$ cat src/rtl/muldiv_pkg.sv
// Shared definitions for the iterative RV32M multiply/divide unit:
// funct3 encodings, FSM state encoding and operand-signedness helpers.
package muldiv_pkg;

    localparam logic [2:0] F3_MUL    = 3'b000;
    localparam logic [2:0] F3_MULH   = 3'b001;
    localparam logic [2:0] F3_MULHSU = 3'b010;
    localparam logic [2:0] F3_MULHU  = 3'b011;
    localparam logic [2:0] F3_DIV    = 3'b100;
    localparam logic [2:0] F3_DIVU   = 3'b101;
    localparam logic [2:0] F3_REM    = 3'b110;
    localparam logic [2:0] F3_REMU   = 3'b111;

    typedef enum logic [1:0] {
        S_IDLE = 2'd0,
        S_CALC = 2'd1,
        S_FIN  = 2'd2
    } state_e;

    function automatic logic is_signed_a(input logic [2:0] f3);
        return (f3 == F3_MULH) || (f3 == F3_MULHSU) || (f3 == F3_DIV) || (f3 == F3_REM);
    endfunction

    function automatic logic is_signed_b(input logic [2:0] f3);
        return (f3 == F3_MULH) || (f3 == F3_DIV) || (f3 == F3_REM);
    endfunction

endpackage

$ cat src/rtl/muldiv_sign_fix.sv
// Conditional two's-complement negate; used as abs() on operands and as
// sign restoration on the magnitude result.
module muldiv_sign_fix #(
    parameter int W = 32
) (
    input  logic [W-1:0] val_i,
    input  logic         neg_i,
    output logic [W-1:0] val_o
);

    assign val_o = neg_i ? (~val_i + W'(1)) : val_i;

endmodule

$ cat src/rtl/iterative_muldiv_unit.sv
// Multi-cycle RV32M execute unit: radix-2 shift-add multiply and restoring
// divide on operand magnitudes, one result bit per clock, sharing one adder.
module iterative_muldiv_unit
    import muldiv_pkg::*;
#(
    parameter int XLEN      = 32,
    parameter bit EARLY_OUT = 1'b1
) (
    input  logic            clk,
    input  logic            rst_n,
    input  logic            start,
    input  logic [2:0]      funct3,
    input  logic [XLEN-1:0] op_a,
    input  logic [XLEN-1:0] op_b,
    input  logic            flush,
    output logic            busy,
    output logic            result_valid,
    output logic [XLEN-1:0] result
);

    localparam int                CNT_W    = $clog2(XLEN);
    localparam logic [CNT_W-1:0]  CNT_LAST = CNT_W'(XLEN - 1);
    localparam logic [XLEN-1:0]   XMIN     = {1'b1, {(XLEN-1){1'b0}}};

    state_e            state_q, state_d;
    logic [CNT_W-1:0]  count_q;
    logic [2:0]        f3_q;
    logic [XLEN-1:0]   hi_q, lo_q, bmag_q, result_q;
    logic              sa_q, sb_q, div0_q, valid_q;

    logic              sa_in, sb_in, div0_in, ovf_in, special_in, accept;
    logic [XLEN-1:0]   amag, bmag;

    assign sa_in      = is_signed_a(funct3) & op_a[XLEN-1];
    assign sb_in      = is_signed_b(funct3) & op_b[XLEN-1];
    assign div0_in    = funct3[2] && (op_b == '0);
    assign ovf_in     = funct3[2] && !funct3[0] && (op_a == XMIN) && (op_b == '1);
    assign special_in = EARLY_OUT && (div0_in || ovf_in);
    assign accept     = start && !flush && (state_q == S_IDLE || state_q == S_FIN);

    muldiv_sign_fix #(.W(XLEN)) u_abs_a (.val_i(op_a), .neg_i(sa_in), .val_o(amag));
    muldiv_sign_fix #(.W(XLEN)) u_abs_b (.val_i(op_b), .neg_i(sb_in), .val_o(bmag));

    // Shared adder: add multiplicand for mul, trial-subtract divisor for div.
    logic            is_mul_q, is_rem_q;
    logic [XLEN:0]   add_a, add_b, sum;

    assign is_mul_q = !f3_q[2];
    assign is_rem_q = f3_q[1];
    assign add_a    = is_mul_q ? {1'b0, hi_q} : {hi_q, lo_q[XLEN-1]};
    assign add_b    = is_mul_q ? {1'b0, bmag_q} : ~{1'b0, bmag_q};
    assign sum      = add_a + add_b + {{XLEN{1'b0}}, ~is_mul_q};

    // Result path: sign is restored on the full product before slicing.
    logic [2*XLEN-1:0] fix_in, fixed;
    logic              fix_neg;
    logic [XLEN-1:0]   final_res;

    assign fix_in  = is_mul_q ? {hi_q, lo_q} : {{XLEN{1'b0}}, (is_rem_q ? hi_q : lo_q)};
    assign fix_neg = (is_mul_q || !is_rem_q) ? (sa_q ^ sb_q) : sa_q;

    muldiv_sign_fix #(.W(2*XLEN)) u_fix_res (.val_i(fix_in), .neg_i(fix_neg), .val_o(fixed));

    always_comb begin
        final_res = fixed[XLEN-1:0];
        if (is_mul_q) begin
            if (f3_q != F3_MUL) final_res = fixed[2*XLEN-1:XLEN];
        end else if (div0_q && !is_rem_q) begin
            final_res = '1;
        end
    end

    always_ff @(posedge clk or negedge rst_n) begin
        if (!rst_n) state_q <= S_IDLE;
        else        state_q <= state_d;
    end

    always_comb begin
        state_d = state_q;
        case (state_q)
            S_IDLE: if (accept) state_d = special_in ? S_FIN : S_CALC;
            S_CALC: begin
                if (flush)                      state_d = S_IDLE;
                else if (count_q == CNT_LAST)   state_d = S_FIN;
            end
            S_FIN: begin
                if (accept) state_d = special_in ? S_FIN : S_CALC;
                else        state_d = S_IDLE;
            end
            default: state_d = S_IDLE;
        endcase
    end

    always_comb begin
        busy         = (state_q == S_CALC);
        result_valid = valid_q;
        result       = result_q;
    end

    // Early-out div-by-zero preloads the remainder with |op_a| so the result path restores op_a.
    always_ff @(posedge clk or negedge rst_n) begin
        if (!rst_n) begin
            count_q  <= '0;
            f3_q     <= '0;
            hi_q     <= '0;
            lo_q     <= '0;
            bmag_q   <= '0;
            sa_q     <= 1'b0;
            sb_q     <= 1'b0;
            div0_q   <= 1'b0;
            valid_q  <= 1'b0;
            result_q <= '0;
        end else begin
            if (accept) begin
                f3_q    <= funct3;
                sa_q    <= sa_in;
                sb_q    <= sb_in;
                div0_q  <= div0_in;
                bmag_q  <= bmag;
                lo_q    <= amag;
                hi_q    <= (special_in && div0_in) ? amag : '0;
                count_q <= '0;
            end else if (state_q == S_CALC) begin
                count_q <= (count_q == CNT_LAST) ? count_q : count_q + CNT_W'(1);
                if (is_mul_q) begin
                    if (lo_q[0]) {hi_q, lo_q} <= {sum, lo_q[XLEN-1:1]};
                    else         {hi_q, lo_q} <= {1'b0, hi_q, lo_q[XLEN-1:1]};
                end else begin
                    hi_q <= sum[XLEN] ? add_a[XLEN-1:0] : sum[XLEN-1:0];
                    lo_q <= {lo_q[XLEN-2:0], ~sum[XLEN]};
                end
            end
            valid_q <= (state_q == S_FIN) && !flush;
            if ((state_q == S_FIN) && !flush) result_q <= final_res;
        end
    end

endmodule

$ cat config.mk
export PLATFORM = asap7
export DESIGN_NAME = iterative_muldiv_unit
export DESIGN_NICKNAME = d
export VERILOG_FILES = /design/src/rtl/muldiv_pkg.sv /design/src/rtl/muldiv_sign_fix.sv /design/src/rtl/iterative_muldiv_unit.sv
export SDC_FILE = /design/constraint.sdc
export NUM_CORES = 1
export LEC_CHECK = 0
export ABC_AREA = 1
export BUFFER_PORTS_ARGS = -buffer_cell BUFx2_ASAP7_75t_R
export CAP_MARGIN = 30
export CORE_MARGIN = 1
export CORE_UTILIZATION = 30
export CORNER = BC
export DETAILED_ROUTE_END_ITERATION = 10
export HOLD_SLACK_MARGIN = 10.0
export PLACE_DENSITY_LB_ADDON = 0.12
export SYNTH_ARGS = -nofsm -noshare
export SYNTH_HDL_FRONTEND = slang
export SYNTH_SLANG_ARGS = --single-unit
$ cat constraint.sdc
# times in ps, capacitances in fF
create_clock -name clk -period 480 [get_ports clk]
set_clock_uncertainty 5 [all_clocks]
set_input_delay 72 -clock clk [delete_from_list [all_inputs] [get_ports clk]]
set_output_delay 72 -clock clk [all_outputs]
set_load 10 [all_outputs]
==> Word-level counts from Yosys, hierarchy flattened <==
Index checks and enable logic that the tools add are counted.
{ "op_classes": {"addsub": 6, "mul": 0, "div": 0, "order_cmp": 0, "n_eq_ne": 12, "n_shift": 0, "mux": 30, "n_bitwise": 8, "reduce_logical": 27} }
{ "op_table": {"columns": ["op", "count"], "rows": [
  ["32-bit 2-to-1 mux", 16],
  ["64-bit 2-to-1 mux", 2],
  ["33-bit 2-to-1 mux", 2],
  ["32-bit by 1-bit adder with 32-bit output (second input constant)", 2],
  ["64-bit by 1-bit adder with 64-bit output (second input constant)", 1],
  ["32-bit == test (second input constant)", 2],
  ["32-bit NOT", 2],
  ["64-bit NOT", 1],
  ["33-bit by 1-bit adder with 33-bit output", 1],
  ["33-bit adder", 1],
  ["32-bit NOT with 33-bit output", 1],
  ["32-bit logical NOT", 1],
  ["5-bit 2-to-1 mux", 3],
  ["2-bit 2-to-1 mux", 5],
  ["1-bit logical AND", 9],
  ["1-bit logical OR", 8],
  ["3-bit == test (second input constant)", 2],
  ["2-bit case mux with 3 select lines", 1],
  ["5-bit by 1-bit adder with 5-bit output (second input constant)", 1],
  ["5-bit == test (second input constant)", 1],
  ["1-bit logical NOT", 4],
  ["2-bit != test (second input constant)", 2],
  ["2-bit AND reduction", 2],
  ["3-bit by 1-bit == test with 1-bit output (second input constant)", 1],
  ["other kinds (11)", 12]
]} }
{ "word_totals": {"ff_bits": 142, "latchBits": 0, "ram_bits": 0, "romBits": 0, "n_memories": 0} }

==> Logic depth before layout (Yosys ltp) <==
{ "logic_depth": {"ltp_word": 8, "ltp_mapped": 22, "ltp_nobuf": 18} }

==> Cells and area by module <==
Synthesis repeated with hierarchy kept, for this count alone.
{ "unflattened": {"cells_unflattened": 2536, "area_unflattened_um2": 290.040} }
{ "by_module_without_submodules": {"columns": ["module", "instances", "cells_each", "area_per_inst_um2"], "rows": [
  ["iterative_muldiv_unit", 1, 1746, 208.392],
  ["muldiv_sign_fix (u_fix_res)", 1, 406, 41.582],
  ["muldiv_sign_fix (u_abs_a ...)", 2, 192, 20.033]
]} }

==> Worst setup path before layout <==
OpenSTA, ideal clock, no wires.
{ "synth_path": {"path_kind": "reg2reg", "start": "reg f3_q[2]", "end": "reg hi_q[22]", "setup_ps": 15.0, "arrival_time_ps": 372.0, "required_time_ps": 460.0, "path_slack_ps": 88.0, "stages_incl_launch_ff": 22, "n_path_buf": 5, "period_less_slack_ps": 392.0, "cell_sequence": "DFFASRHQNx1 BUFx12f INVx8 BUFx12f BUFx12f BUFx6f NOR2x1 NOR2x1 AOI21x1 FAx1 INVx1 OAI21x1 AOI21x1 NAND2x1 AOI21x1 OAI21x1 AOI21x1 NOR2x2 BUFx6f NAND2x1 AOI21x1 AOI21x1"} }
{ "synth_via": {"elab_chain_len": 7, "word_cells_on_any_way": 9, "cone_classes": "add/sub (2); mux (7)"} }
{ "synth_rtl": {"columns": ["element", "line_no", "source"], "rows": [
  ["start, declared", "iterative_muldiv_unit.sv:27", "logic [2:0] f3_q;"],
  ["start signal, assigned", "iterative_muldiv_unit.sv:115", "f3_q <= funct3;"],
  ["33-bit 2-to-1 mux, on equally long branches", "iterative_muldiv_unit.sv:50, iterative_muldiv_unit.sv:51", null],
  ["33-bit adder", "iterative_muldiv_unit.sv:52", "assign sum = add_a + add_b + {{XLEN{1'b0}}, ~is_mul_q};"],
  ["33-bit by 1-bit adder with 33-bit output", "iterative_muldiv_unit.sv:52", null],
  ["32-bit 2-to-1 mux, on equally long branches", "iterative_muldiv_unit.sv:126, iterative_muldiv_unit.sv:129", null],
  ["32-bit 2-to-1 mux *", "iterative_muldiv_unit.sv:125", "if (is_mul_q) begin"],
  ["32-bit 2-to-1 mux *", "iterative_muldiv_unit.sv:123", "end else if (state_q == S_CALC) begin"],
  ["32-bit 2-to-1 mux *", "iterative_muldiv_unit.sv:114", "if (accept) begin"],
  ["end signal, assigned", "iterative_muldiv_unit.sv:126", "if (lo_q[0]) {hi_q, lo_q} <= {sum, lo_q[XLEN-1:1]};"],
  ["end signal, assigned", "iterative_muldiv_unit.sv:127", "else {hi_q, lo_q} <= {1'b0, hi_q, lo_q[XLEN-1:1]};"],
  ["end signal, assigned", "iterative_muldiv_unit.sv:129", "hi_q <= sum[XLEN] ? add_a[XLEN-1:0] : sum[XLEN-1:0];"],
  ["end, declared", "iterative_muldiv_unit.sv:28", "logic [XLEN-1:0] hi_q, lo_q, bmag_q, result_q;"]
]} }
Every way passes the cells marked *; elsewhere a longest branch is shown, timed or not. The select of a mux whose other input is x is not followed.
A chain may end at the register's enable or synchronous reset.

==> Worst setup path after layout <==
{ "layout_path": {"start": "reg f3_q[2]", "end": "reg hi_q[26]"} }
The elaborated chain is that of the path after synthesis.

==> qor.log <==
[floorplanning] Die Footprint 0.00104 sq mm
[critical_path] nature of the critical path endpoint register
[routing] routed length on M2 3890 um
[placement] cell area reported after detailed placement 290 sq um
[layout] Antenna Diode Count 0
[floorplanning] standard-cell row count 111
[min_path] Hold Crit Class input pin to register
[cts] buffers from clock root to sink, at most 2
[cts] clock tree from TritonCTS done
[timing] total negative slack for setup checks 0 ps
[floorplanning] floorplan die width 32.2 um
[timing] count of pins over their slew limit 0
[timing] measured slew at the worst slew-check pin 261 ps
[layout] area growth from synthesis to final layout 9.07%
[synth] synth unique cells 45
[run] count of maximum capacitance violations 0
[timing] hold_ws 17.3 ps
[timing] final critical-path required period 472 ps
[timing] part of the cycle the worst path needs 98.3%
[synth] number of register bits inferred by synthesis 142
[cts] clock tree root buffer cell BUFx8_ASAP7_75t_R
[cts] number of clock sinks 142
[critical_path] kind of start point of the critical path register
[layout] area of all placed cells without fillers 298 sq um
[critical_path] Worst EP arrival 514 ps
[power_and_ir_drop] Leakage Power 169 nW
[placement] last weighted congestion value of the routability-driven placer 0.621
[cts] clock-pin slew on the worst setup and hold paths 13 ps
[placement] number of buffers inserted by port buffering 104
[power_and_ir_drop] total power divided by cell area 21800 mW/mm^2
[critical_path] slack of the worst reg-to-reg path 8 ps
[power_and_ir_drop] IR Drop Worst-Case VDD 5760 uV
[layout] share of the core filled with cells 33.0%
[layout] Fillers 4583
[floorplanning] top-level I/O count 105
[critical_path] Crit Path Class register to register
[timing] FMAX 2.12 GHz
[synth] Syn. warnings 1
[global_routing] global-route track usage on M4 2.19%
[layout] total number of nets in the final design 2691
[layout] fraction of layout cells with a size suffix above 1 22.8%
[global_routing] global-route track usage on M2 25.2%
[outcome] run status completed
[routing] routed wire length on M3 4250 um
[layout] top library cells by usage in the layout, fill and taps aside INVx1_ASAP7_75t_R, NOR2x1_ASAP7_75t_R, NAND2x1_ASAP7_75t_R
[synth] leading cell types by total area after synthesis DFFASRHQNx1_ASAP7_75t_R, NOR2x1_ASAP7_75t_R, NAND2x1_ASAP7_75t_R, XOR2x2_ASAP7_75t_R, OAI21x1_ASAP7_75t_R
[global_routing] total overflow reported by the global router 0
[synth] post-synth top area share 19.7%
[synth] post-synth top area cell DFFASRHQNx1_ASAP7_75t_R
[floorplanning] core area 903 sq um
[timing] number of hold violations in the final report 0
[global_routing] wire length of the first global-routing pass 12500 um
[synth] synthesized netlist cell count 2423
[floorplanning] Starting Density 30.3%
[routing] DR pass1 iterations 4
[cts] number of buffers inserted to repair setup after CTS 0
[synth] fraction of the yosys area taken by sequential cells 19.7%
[global_routing] all-layer global routing usage 10.1%
[placement] placed cells 2876
[critical_path] data required time of the critical path 522 ps
[cts] clock latency of the later-clocked register in the worst-skew pair 66 ps
[layout] final std cells w/o fill 2910
[cts] total clock buffers created by CTS 17
[routing] detailed-route wire length per cell 3.02 um
[synth] share of flip-flops with an asynchronous set or reset 100%
[global_routing] number of global-route vias before repair 19200
[global_routing] maximum number of pins on one net before global-route repair 101
[global_routing] M3 usage 20.4%
[placement] Detailed Place HPWL 7220 um
[routing] total number of vias 21600
[synth] Cell Area, Synth 273 sq um
[timing] unrepaired setup endpoints after global routing true
[routing] count of antenna-violating nets left after detailed routing 0
[routing] Via-to-Cell Ratio 7.41
[synth] top flip-flop cell by instance count after synthesis DFFASRHQNx1_ASAP7_75t_R
[routing] DRC Markers 0
[timing] Worst slew margin 18.6%
[cts] H-tree levels 4
[floorplanning] Die Y 32.2 um
[global_routing] global route hottest layer M2
[routing] initial DRC count 288
[synth] synthesized area divided by synthesized cell count 0.113 sq um
[layout] leading cell type in the layout, fill and taps excluded INVx1_ASAP7_75t_R
[critical_path] worst-path fanout max 65
[routing] final WL 8790 um
[timing] Final Setup Violations 0
[routing] total M4 wirelength after detailed routing 544 um
## final cells by class
type	count	area, sq um	area share [%]
flip-flops and latches	142	53.8	18.1
repair buffers	146	12.3	4.14
clock inverters	8	1.21	0.406
clock buffers	24	6.62	2.22
inverters	351	15.5	5.19
tie cells	142	6.21	2.08
multi-input cells	1819	194	65.2
well taps	278	8.11	2.72
## metal layers
layer / part of all wire, % / vias to the layer above
M7: 0 / -
M6: 0 / 0
M5: 1.2 / 2
M4: 6.2 / 91
M3: 48 / 954
M2: 44 / 12400
M1: - / 8107
## stage by stage
step	setup WS (ps)	power, mW
after global placement	27.4	5.84
final	7.99	6.49
after global routing	-1.01	6.72
after floorplan	88.0	5.14
after CTS	17.3	6.49
after detailed placement	26.1	5.83
## Yosys cell counts (16+ instances only)
master	count
AND2x2_ASAP7_75t_R	90
AND3x1_ASAP7_75t_R	53
AO21x1_ASAP7_75t_R	247
AOI21x1_ASAP7_75t_R	162
AOI22x1_ASAP7_75t_R	35
BUFx2_ASAP7_75t_R	90
DFFASRHQNx1_ASAP7_75t_R	142
INVx1_ASAP7_75t_R	349
NAND2x1_ASAP7_75t_R	281
NAND3x1_ASAP7_75t_R	20
NOR2x1_ASAP7_75t_R	322
NOR2x2_ASAP7_75t_R	40
OA211x2_ASAP7_75t_R	16
OA21x2_ASAP7_75t_R	59
OAI21x1_ASAP7_75t_R	202
OR2x2_ASAP7_75t_R	19
OR4x1_ASAP7_75t_R	16
XNOR2x2_ASAP7_75t_R	19
XOR2x2_ASAP7_75t_R	148
## power by group
group | internal (mW) | switching, mW
clock | 0.406 | 0.239
combinational | 1.87 | 3.02
sequential | 0.676 | 0.277
total | 2.95 | 3.54
## flip-flops by register name, summed over array words and instances, names as in the netlist, 2 cells and up
register,cells
state_q,2
hi_q,32
lo_q,32
f3_q,3
count_q,5
bmag_q,32
result,32
## worst max-delay path, cell delays in order (launching register included)
cell and delay (ps):
DFFASRHQNx1_ASAP7_75t_R 64, BUFx24_ASAP7_75t_R 38, NAND2x1_ASAP7_75t_R 37, OAI21x1_ASAP7_75t_R 25
FAx1_ASAP7_75t_R 33, INVx1_ASAP7_75t_R 16, OAI21x1_ASAP7_75t_R 13, AOI21x1_ASAP7_75t_R 10
NAND2x1_ASAP7_75t_R 14, AOI21x1_ASAP7_75t_R 11, OAI21x1_ASAP7_75t_R 17, AOI21x1_ASAP7_75t_R 24
NOR2x2_ASAP7_75t_R 52, OA21x2_ASAP7_75t_R 33, AOI21x1_ASAP7_75t_R 8, AOI21x1_ASAP7_75t_R 10
## cells by family (layout without fill, tap and decap cells)
group	after synthesis	after routing	share of synthesized area, %
AOI/OAI and AO/OA	755	755	30.1
xor gates and xnor gates	167	167	9.80
adders and majority gates	10	10	0.507
buffers and inverters	461	529	9.23
DFF	142	142	19.7
other	1	142	0.0160
and+or+nand+nor	887	887	30.6
## worst paths after layout
path	start	endpoint	cells after the start
setup / recovery	f3_q[2]	hi_q[26]	15
hold / removal	funct3[1]	f3_q[1]	2
setup reg to reg	f3_q[2]	hi_q[26]	15
hold reg to reg	result[27]	result[27]	1
max in group asynchronous	rst_n	bmag_q[16]	4
min in group asynchronous	rst_n	result[12]	2
## what timing repair did
item	in CTS	in global routing
resized for setup	0	1
endpoints found under the setup margin	0	4
hold endpoints to repair	10	0
hold buffers	1	0
(Power assumes the default switching activity.)
